<file path="src/rtl/rtc_font_pkg.sv">
// Shared types and constants for the RTC time-text overlay.
//   glyph_t    : 4-bit glyph code (0..9 digits, 10 colon, 15 blank)
//   rom_addr_t : {bank select, glyph index} for the 8x16 font ROM
//   state_t    : serializer FSM states
package rtc_font_pkg;

  typedef logic [3:0] glyph_t;

  localparam glyph_t GLYPH_COLON = 4'd10;
  localparam glyph_t GLYPH_BLANK = 4'd15;

  // Font ROM bank layout: four glyphs per bank.
  localparam logic [3:0] BANK_BLANK = 4'd0;
  localparam logic [3:0] BANK_D0_3  = 4'd4;
  localparam logic [3:0] BANK_D4_7  = 4'd5;
  localparam logic [3:0] BANK_D8_9  = 4'd6;
  localparam logic [3:0] BANK_COLON = 4'd6;
  localparam logic [1:0] AD_COLON   = 2'd2;
  localparam logic [1:0] AD_BLANK   = 2'd0;

  localparam int WIN_W     = 64;
  localparam int WIN_H     = 16;
  localparam int NUM_SLOTS = 8;

  typedef enum logic {S_IDLE, S_SHIFT} state_t;

  typedef struct packed {
    logic [3:0] sel;
    logic [1:0] ad;
  } rom_addr_t;

  // Digit glyph for a BCD nibble; invalid nibbles and blink phase render blank.
  function automatic glyph_t digit_glyph(input logic [3:0] nib, input logic blank);
    return (blank || nib > 4'd9) ? GLYPH_BLANK : glyph_t'(nib);
  endfunction

endpackage

</file>
<file path="src/rtl/rtc_glyph_map.sv">
// Combinational glyph-code to font-ROM address map.
//   glyph : glyph code (digit, colon or blank)
//   addr  : {sel, ad} ROM bank and index within the bank
module rtc_glyph_map
  import rtc_font_pkg::*;
(
  input  glyph_t    glyph,
  output rom_addr_t addr
);

  always_comb begin
    addr.sel = BANK_BLANK;
    addr.ad  = AD_BLANK;
    case (glyph)
      4'd0, 4'd1, 4'd2, 4'd3: begin addr.sel = BANK_D0_3; addr.ad = glyph[1:0]; end
      4'd4, 4'd5, 4'd6, 4'd7: begin addr.sel = BANK_D4_7; addr.ad = glyph[1:0]; end
      4'd8, 4'd9:             begin addr.sel = BANK_D8_9; addr.ad = glyph[1:0]; end
      GLYPH_COLON:            begin addr.sel = BANK_COLON; addr.ad = AD_COLON; end
      default: ;
    endcase
  end

endmodule

</file>
<file path="src/rtl/rtc_time_text_sequencer.sv">
// Draws "HH:MM:SS" from an 8x16 font ROM inside a 64x16 window of the frame.
//   clk, reset                 : clock, async active-high reset
//   pixel_tick, video_on       : pixel enable, visible-area flag
//   pixel_x, pixel_y           : current raster position
//   hr/min/sec_bcd, edit_field : time to show (snapshotted at 0,0), field to blink
//   sel_caracter, AD, lsby     : font ROM address for the next glyph to load
//   rom_data                   : combinational ROM row, MSB leftmost
//   pixel_on                   : text pixel for the current position
module rtc_time_text_sequencer
  import rtc_font_pkg::*;
#(
  parameter int X0        = 200,
  parameter int Y0        = 232,
  parameter int BLINK_BIT = 4
) (
  input  logic       clk,
  input  logic       reset,
  input  logic       pixel_tick,
  input  logic       video_on,
  input  logic [9:0] pixel_x,
  input  logic [9:0] pixel_y,
  input  logic [7:0] hr_bcd,
  input  logic [7:0] min_bcd,
  input  logic [7:0] sec_bcd,
  input  logic [1:0] edit_field,
  output logic [3:0] sel_caracter,
  output logic [1:0] AD,
  output logic [3:0] lsby,
  input  logic [7:0] rom_data,
  output logic       pixel_on
);

  localparam logic [9:0]  X_START = 10'(X0 - 1);
  localparam logic [9:0]  Y_TOP   = 10'(Y0);
  localparam logic [10:0] Y_LO    = 11'(Y0);
  localparam logic [10:0] Y_HI    = 11'(Y0 + WIN_H);

  state_t     state_q, state_d;
  logic [7:0] sh_q, sh_d;
  logic [2:0] i_q, i_d;
  logic [2:0] k_q, k_d;

  logic [7:0] hr_q, min_q, sec_q;
  logic [1:0] edit_q;
  logic [5:0] fcnt_q, fcnt_inc;

  logic       snap, in_rows, line_start;
  logic [7:0] hr_e, min_e, sec_e;
  logic [1:0] edit_e;
  logic       blink_e;

  logic [2:0] ld_slot;
  logic [3:0] nib;
  logic [1:0] slot_field;
  logic       is_colon;
  glyph_t     glyph;
  rom_addr_t  addr;

  assign snap     = pixel_tick && !reset && (pixel_x == 10'd0) && (pixel_y == 10'd0);
  assign fcnt_inc = fcnt_q + 6'd1;
  assign in_rows  = ({1'b0, pixel_y} >= Y_LO) && ({1'b0, pixel_y} < Y_HI);

  // A snapshot on the same tick as a line start must already be visible to
  // the slot-0 fetch, so the fetch sees the incoming values on that tick.
  assign hr_e    = snap ? hr_bcd     : hr_q;
  assign min_e   = snap ? min_bcd    : min_q;
  assign sec_e   = snap ? sec_bcd    : sec_q;
  assign edit_e  = snap ? edit_field : edit_q;
  assign blink_e = snap ? fcnt_inc[BLINK_BIT] : fcnt_q[BLINK_BIT];

  assign line_start = pixel_tick && (state_q == S_IDLE) && (pixel_x == X_START) && in_rows;

  // Address always points at the slot loaded on the next qualifying tick.
  assign ld_slot = (state_q == S_IDLE) ? 3'd0 : k_q + 3'd1;

  always_comb begin
    nib        = 4'd0;
    slot_field = 2'd0;
    is_colon   = 1'b0;
    case (ld_slot)
      3'd0:    begin nib = hr_e[7:4];  slot_field = 2'd1; end
      3'd1:    begin nib = hr_e[3:0];  slot_field = 2'd1; end
      3'd3:    begin nib = min_e[7:4]; slot_field = 2'd2; end
      3'd4:    begin nib = min_e[3:0]; slot_field = 2'd2; end
      3'd6:    begin nib = sec_e[7:4]; slot_field = 2'd3; end
      3'd7:    begin nib = sec_e[3:0]; slot_field = 2'd3; end
      default: is_colon = 1'b1;
    endcase
  end

  // edit_e == 0 never matches a digit slot, so "no edit" needs no special case.
  assign glyph = is_colon ? GLYPH_COLON
                          : digit_glyph(nib, blink_e && (edit_e == slot_field));

  rtc_glyph_map u_map (
    .glyph (glyph),
    .addr  (addr)
  );

  assign sel_caracter = addr.sel;
  assign AD           = addr.ad;
  assign lsby         = (reset || !in_rows) ? 4'd0 : 4'(pixel_y - Y_TOP);

  assign pixel_on = video_on && (state_q == S_SHIFT) && sh_q[7];

  always_comb begin
    state_d = state_q;
    sh_d    = sh_q;
    i_d     = i_q;
    k_d     = k_q;
    case (state_q)
      S_IDLE: begin
        if (line_start) begin
          state_d = S_SHIFT;
          sh_d    = rom_data;
          i_d     = 3'd0;
          k_d     = 3'd0;
        end
      end
      S_SHIFT: begin
        if (pixel_tick) begin
          if (i_q != 3'd7) begin
            sh_d = {sh_q[6:0], 1'b0};
            i_d  = i_q + 3'd1;
          end else if (k_q != 3'(NUM_SLOTS - 1)) begin
            sh_d = rom_data;
            i_d  = 3'd0;
            k_d  = k_q + 3'd1;
          end else begin
            state_d = S_IDLE;
            sh_d    = 8'd0;
            i_d     = 3'd0;
            k_d     = 3'd0;
          end
        end
      end
      default: state_d = S_IDLE;
    endcase
  end

  always_ff @(posedge clk or posedge reset) begin
    if (reset) begin
      state_q <= S_IDLE;
      sh_q    <= 8'd0;
      i_q     <= 3'd0;
      k_q     <= 3'd0;
    end else begin
      state_q <= state_d;
      sh_q    <= sh_d;
      i_q     <= i_d;
      k_q     <= k_d;
    end
  end

  always_ff @(posedge clk or posedge reset) begin
    if (reset) begin
      hr_q   <= 8'd0;
      min_q  <= 8'd0;
      sec_q  <= 8'd0;
      edit_q <= 2'd0;
      fcnt_q <= 6'd0;
    end else if (snap) begin
      hr_q   <= hr_bcd;
      min_q  <= min_bcd;
      sec_q  <= sec_bcd;
      edit_q <= edit_field;
      fcnt_q <= fcnt_inc;
    end
  end

endmodule

</file>
<file path="config.mk">
export PLATFORM = asap7
export DESIGN_NAME = rtc_time_text_sequencer
export DESIGN_NICKNAME = d
export VERILOG_FILES = /design/src/rtl/rtc_font_pkg.sv /design/src/rtl/rtc_glyph_map.sv /design/src/rtl/rtc_time_text_sequencer.sv
export SDC_FILE = /design/constraint.sdc
export NUM_CORES = 1
export LEC_CHECK = 0
export BUFFER_PORTS_ARGS = -buffer_cell BUFx4_ASAP7_75t_R
export CAP_MARGIN = 20
export CORE_MARGIN = 1
export CORE_UTILIZATION = 50
export CORNER = WC
export DETAILED_ROUTE_END_ITERATION = 12
export PLACE_DENSITY = 0.78
export SLEW_MARGIN = 0
export SYNTH_ARGS = -nofsm -noshare
export SYNTH_HDL_FRONTEND = slang
export SYNTH_HIERARCHICAL = 1
export SYNTH_MINIMUM_KEEP_SIZE = 0
export SYNTH_SLANG_ARGS = --single-unit
</file>
<file path="constraint.sdc">
# times in ps, capacitances in fF
create_clock -name clk -period 590 [get_ports clk]
set_input_delay 59 -clock clk [delete_from_list [all_inputs] [get_ports clk]]
set_output_delay 59 -clock clk [all_outputs]
set_load 1 [all_outputs]
</file>
==> metrics.yaml, run 1 <==
placed_design:
  portBuffers: 67
  hpwl_microns: 741
  routabilityCongestion: 0.584
  placed_area_sq_um: 55.7
  dp_cells: 508
critical_path:
  reg2reg_from: "k_q[0]"
  worstSetupPathType: "register to output port"
  critPathMaxFanout: 7
  r2r_setup_slack_ps: 162
  end_kind: "output port"
  crit_required_ps: 531
  crit_path_start_kind: "register"
  arrival_ps: 630
  crit_path_start: "k_q[0]"
timing:
  finalSetupViolCount: 5
  rsz0062_at_grt: "yes"
  period_share_pct: 117
  fmax_mhz: 1450
  report.final.hold_viol_count: 0
  worst_slack_ps: -99.1
  relSlewSlack_pct: 21.8
  slew_violations: 0
  tightestPinTransition_ps: 250
  fin_skew_ps: 8.10
  period_needed_ps: 689
  hold_ws_ps: 8.64
global_route:
  grt.total_usage_pct: 9.22
  grt_pass1_vias: 3309
  grt.overflow.total: 0
  grt_max_degree: 36
  grt_pass1_wl_microns: 1500
floorplan:
  core.rowCount: 33
  io_pins: 69
  die_y_microns: 11.2
  die_x_microns: 11.2
  initial_utilization_pct: 51.9
  dieArea_sq_um: 125
  fp.coreArea_sq_um: 81.3
finish:
  drive_above_1_share_pct: 45.3
  final_nets: 512
  layout_commonest_cell: "BUFx4"
  post-route-cell-area_sq_um: 57.3
  antenna_cells: 0
  area_growth_pct: 35.8
  stdcell_count: 521
  final_cell_mix: "BUFx4 (62), DFFASRHQNx1 (46), TIEHIx1 (46)"
detailed_routing:
  wl_m3_microns: 445
  num_vias: 3442
  m4_length_microns: 101
  drc: 0
  dr.pass1.iters: 4
  wire_per_inst_microns: 1.76
  via_per_inst: 6.61
  wl_m2_microns: 307
  ant_nets: 0
  drt_iter0_drc: 93
  wirelength_microns: 915
synth:
  synthFlopType: "DFFASRHQNx1"
  ys_seq_elements: 46
  postSynthCellCount: 299
  synthArstFlopShare_pct: 100
  synth_cell_types: 37
  ys_seq_area_share_pct: 41.4
  syn_area_per_cell_sq_um: 0.141
  synthesis.area_sq_um: 42.2
  yosysWarningCount: 33
worst_hold_path:
  hp-start: "sec_bcd[7]"
  hp-class: "input pin to register"
clocking:
  cts_root_buf: "BUFx2"
  cts_tree: "built"
  worstSkewPairLatency_ps: 83
  cts_max_level: 2
  cts.clk_slew.worst_paths_ps: 66
  cts_buffer_depth: 2
  clkSinkCount: 46
  cts_buffers: 5
run_status:
  violations: "setup timing"
  status: "finished with violations"
power:
  internal_power_w: 0.000189
  p_seq_share_pct: 25.9
  peakVddDrop_mv: 4.00
  switching_share_pct: 35.9
  p_comb_share_pct: 62.2
  p_switching_w: 0.000106
  power_per_cell_area_nw_per_um2: 5180
  clock_power_share_pct: 12.0
  power_leakage_nw: 688
run:
  cap_violations: 0
synthesized netlist by cell type (all sizes together), types with 2 or more instances:
library cell | n | area share [%]
BUF | 15 | 2.9
OA211 | 7 | 1.9
OR4 | 12 | 2.9
OA21 | 26 | 6.3
AND4 | 13 | 3.1
DFFASRHQN | 46 | 41
INV | 37 | 3.8
AO221 | 9 | 3.1
OR2 | 7 | 1.5
OR3 | 17 | 3.5
AND5 | 2 | 0.55
AND3 | 12 | 2.5
AO22 | 9 | 2.8
AO21 | 20 | 4.3
OAI21 | 2 | 0.55
NOR2 | 9 | 1.9
OAI22 | 4 | 1.4
XOR2 | 4 | 1.5
NAND2 | 13 | 2.7
NAND3 | 2 | 0.76
AO31 | 6 | 3.3
AND2 | 12 | 2.5
AOI21 | 4 | 1.1
worst max-delay path, cell delays in order (launching register included):
cell         delay, ps
DFFASRHQNx1        129
OR3x1               62
NAND2x2             31
AO22x1              45
OR3x1               45
AO22x1              48
OR4x1               61
AO21x2              47
AOI21x1             22
AND2x2              34
BUFx6f              22
logic make-up (layout without fill, tap and decap cells):
logic type                after synthesis  count (layout)  share of synthesized area, %
and+or+nand+nor                       101             101                          22.5
other                                   2              47                         0.207
DFF                                    46              46                          41.4
AOI/OAI and AO/OA                      93              93                          27.3
buffers and inverters                  52             163                          6.71
xor gates and xnor gates                5               5                          1.90
repair_timing:
item,in CTS,in global routing
pin swaps,14,8
hold endpoints to repair,0,1
setup buffers,4,0
resized for setup,22,2
hold buffers,0,1
endpoints found under the setup margin,5,5
registers in the layout, summed over array words and instances (netlist names):
| register | flops |
|---|---|
| i_q | 3 |
| k_q | 3 |
| min_q | 8 |
| sec_q | 8 |
| hr_q | 8 |
| state_q | 1 |
| sh_q | 8 |
| edit_q | 2 |
| fcnt_q | 5 |
cell type report:
class,instances,area (sq um)
Tie cell,47,2.06
Clock buffer,6,0.539
Tap cell,66,1.92
Multi-Input combinational cell,199,22.0
Clock inverter,2,0.146
Fill cell,412,24.0
Timing Repair Buffer,118,11.4
Sequential cell,46,17.4
Inverter,37,1.69
through the flow:
stage,setup TNS [ps],util (%),power (W),worst slack (ps)
2_1_floorplan,0,-,0.000193,4.25
3_3_place_gp,-344,68.5,0.000241,-74.9
3_5_place_dp,-380,68.5,0.000244,-83.3
4_1_cts,-440,70.3,0.000294,-95.8
5_1_grt,-553,70.4,0.000307,-119
6_report,-456,70.4,0.000296,-99.1
power by group through the flow:
stage                     clock network, W  logic (W)  registers, W
final                            0.0000355   0.000184     0.0000767
after floorplan                          0   0.000118     0.0000755
after CTS                        0.0000358   0.000181     0.0000765
after detailed placement                 0   0.000165     0.0000782
after global routing             0.0000383   0.000192     0.0000774
after global placement                   0   0.000163     0.0000779
per-layer routing:
layer | track usage, % | up-vias | share of wire [%]
M3 | 18.7 | 240 | 49
M4 | 2.63 | 61 | 11
M1 | - | 1341 | -
M5 | 3.54 | 0 | 6.7
M7 | 0 | - | 0
M6 | 0 | 0 | 0
M2 | 20.2 | 1800 | 34
path summary, 6_finish.rpt:
kind | cells after the start | to
worst max register to register | 6 | sh_q[1]
worst max-delay path | 10 | sel_caracter[1]
min in group asynchronous | 3 | sec_q[0]
worst min-delay path | 2 | sec_q[7]
max in group asynchronous | 4 | min_q[3]
worst min register to register | 1 | i_q[2]
No activity file was read; power rests on OpenSTA's default activity.
==> inputs of run 2 (changes only) <==
--- a/config.mk
+++ b/config.mk
@@ -7,6 +7,7 @@
 export LEC_CHECK = 0
 export BUFFER_PORTS_ARGS = -buffer_cell BUFx4_ASAP7_75t_R
 export CAP_MARGIN = 20
+export CORE_ASPECT_RATIO = 0.7
 export CORE_MARGIN = 1
 export CORE_UTILIZATION = 50
 export CORNER = WC
==> metrics.yaml, run 2 (synthesis gave the netlist of run 1 again) <==
run_status:
  status: "finished with violations"
  violations: "setup timing"
global_route:
  grt_max_degree: 31  # -14%
  grt.overflow.total: 0  # unchanged
  grt_pass1_wl_microns: 1530  # +2.3%
  grt_pass1_vias: 3386  # +2.3%
  grt.total_usage_pct: 9.54  # +0.31 points
critical_path:
  crit_required_ps: 531  # about the same
  crit_path_start_kind: "register"
  r2r_cells: 7  # +1
  end_kind: "output port"
  arrival_ps: 626  # -4 ps
  critPathMaxFanout: 5  # -2
  worstSetupPathType: "register to output port"
  r2r_setup_slack_ps: 127  # -35 ps
run:
  cap_violations: 0  # unchanged
floorplan:
  initial_utilization_pct: 51.1  # -0.72 points
  io_pins: 69  # unchanged
  die_y_microns: 9.68  # -13%
  dieArea_sq_um: 126  # +0.45%
  fp.coreArea_sq_um: 82.5  # +1.4%
  core.rowCount: 28  # -15%
  die_x_microns: 13.0  # +16%
placed_design:
  hpwl_microns: 775  # +4.5%
  portBuffers: 67  # unchanged
  preCtsSetupSlack_ps: -78.8  # +4.51 ps
  routabilityCongestion: 0.544  # -7.0%
finish:
  final_core_util_pct: 69.9  # -0.49 points
  antenna_cells: 0  # unchanged
  fillers: 415  # +0.73%
  final_nets: 523  # +2.1%
  layout_commonest_cell: "BUFx4"
  final_cell_mix: "BUFx4 (67), BUFx2 (49), DFFASRHQNx1 (46), TIEHIx1 (46), INVx1 (32)"
  area_growth_pct: 36.8
  drive_above_1_share_pct: 46.1  # +0.86 points
detailed_routing:
  wire_per_inst_microns: 1.85  # +5.3%
  wirelength_microns: 965  # +5.5%
  ant_nets: 0  # unchanged
  num_vias: 3618  # +5.1%
  drt_iter0_drc: 86  # -7.5%
  dr.pass1.iters: 4  # unchanged
  via_per_inst: 6.93  # +4.9%
  drc: 0  # unchanged
timing:
  worst_slack_ps: -95.5  # +3.67 ps
  fin_skew_ps: 5.11  # -2.99 ps
  rsz0062_at_grt: "yes"
  period_share_pct: 116  # -0.62 points
  fmax_mhz: 1460  # +0.53%
  period_needed_ps: 685  # -3.67 ps
  tightestPinTransition_ps: 202  # -48.0 ps
  finalSetupViolCount: 5  # unchanged
  report.final.hold_viol_count: 0  # unchanged
  finalSetupTns_ps: -444  # +12.3 ps
  relSlewSlack_pct: 36.9  # +15 points
  slew_violations: 0  # unchanged
clocking:
  cts_buffers: 5  # unchanged
  clkSinkCount: 46  # unchanged
  cts_max_level: 2  # unchanged
  cts_buffer_depth: 2  # unchanged
  hold_buffers: 0  # unchanged
  cts.clk_slew.worst_paths_ps: 46  # -20 ps
  cts_root_buf: "BUFx4"
  worstSkewPairLatency_ps: 86  # +2 ps
  cts_tree: "built"
power:
  power_per_cell_area_nw_per_um2: 5280  # +1.9%
  peakVddDrop_mv: 6.02  # +50%
  power_leakage_nw: 704  # +2.3%
worst_hold_path:
  hp-class: "input pin to register"
  whs_path_depth: 2  # unchanged
-- run 2: where the power goes --
group	leakage [nW]	total (W)	internal [W]	switching, W
clock	13.6	0.0000413	0.0000147	0.0000265
combinational	575	0.000186	0.000107	0.0000790
sequential	115	0.0000765	0.0000703	0.00000616
-- run 2: final timing paths --
| check | to | startpoint |
|---|---|---|
| max reg2reg | sh_q[0] | state_q |
| min in group asynchronous | sh_q[7] | reset |
| min | sec_q[7] | sec_bcd[7] |
| max in group asynchronous | fcnt_q[4] | reset |
| min reg2reg | i_q[2] | i_q[2] |
| max | sel_caracter[1] | k_q[0] |
-- run 2: stage by stage --
stage	area (sq um)	instances	hold slack (ps)	total power [W]
detailed placement	56.3	512	86.3	0.000251
finish	57.7	522	12.0	0.000304
global placement	56.3	512	84.3	0.000247
floorplan	44.1	344	69.6	0.000193
global route	57.7	522	9.43	0.000315
CTS	57.6	522	11.5	0.000303
-- run 2: what timing repair did --
item                                    CTS  global route
pin swaps                                17             4
gates resized for setup                  15             3
setup buffers                             2             0
endpoints found under the setup margin    5             5
-- run 2: layout make-up --
class	instances	area, sq um	share of cell area, %
multi-input combinational	199	22.0	38.1
sequential	46	17.4	30.2
clock inverter	3	0.306	0.531
clock buffer	5	0.510	0.885
timing repair buffer	129	12.1	21.0
inverter	37	1.69	2.93
tie	47	2.06	3.56
tap	56	1.63	2.83
-- run 2: worst max-delay path, stage by stage, from the launching register on --
cell and delay [ps]:
DFFASRHQNx1 122, OR3x1 60, BUFx3 41, AND2x4 29
OAI22x1 16, OR3x1 48, AO221x1 48, OR3x1 49
AO21x2 48, AOI21x1 22, AND2x2 34, BUFx6f 23
-- run 2: metal layers --
layer	up-vias	wire length, microns	part of all wire (%)	track usage (%)
M1	1363	-	-	-
M2	1927	359	37	22.8
M3	272	438	45	18.0
M4	56	110	11	2.72
M5	0	56	5.8	3.11
M6	0	0	0	0
M7	-	0	0	0
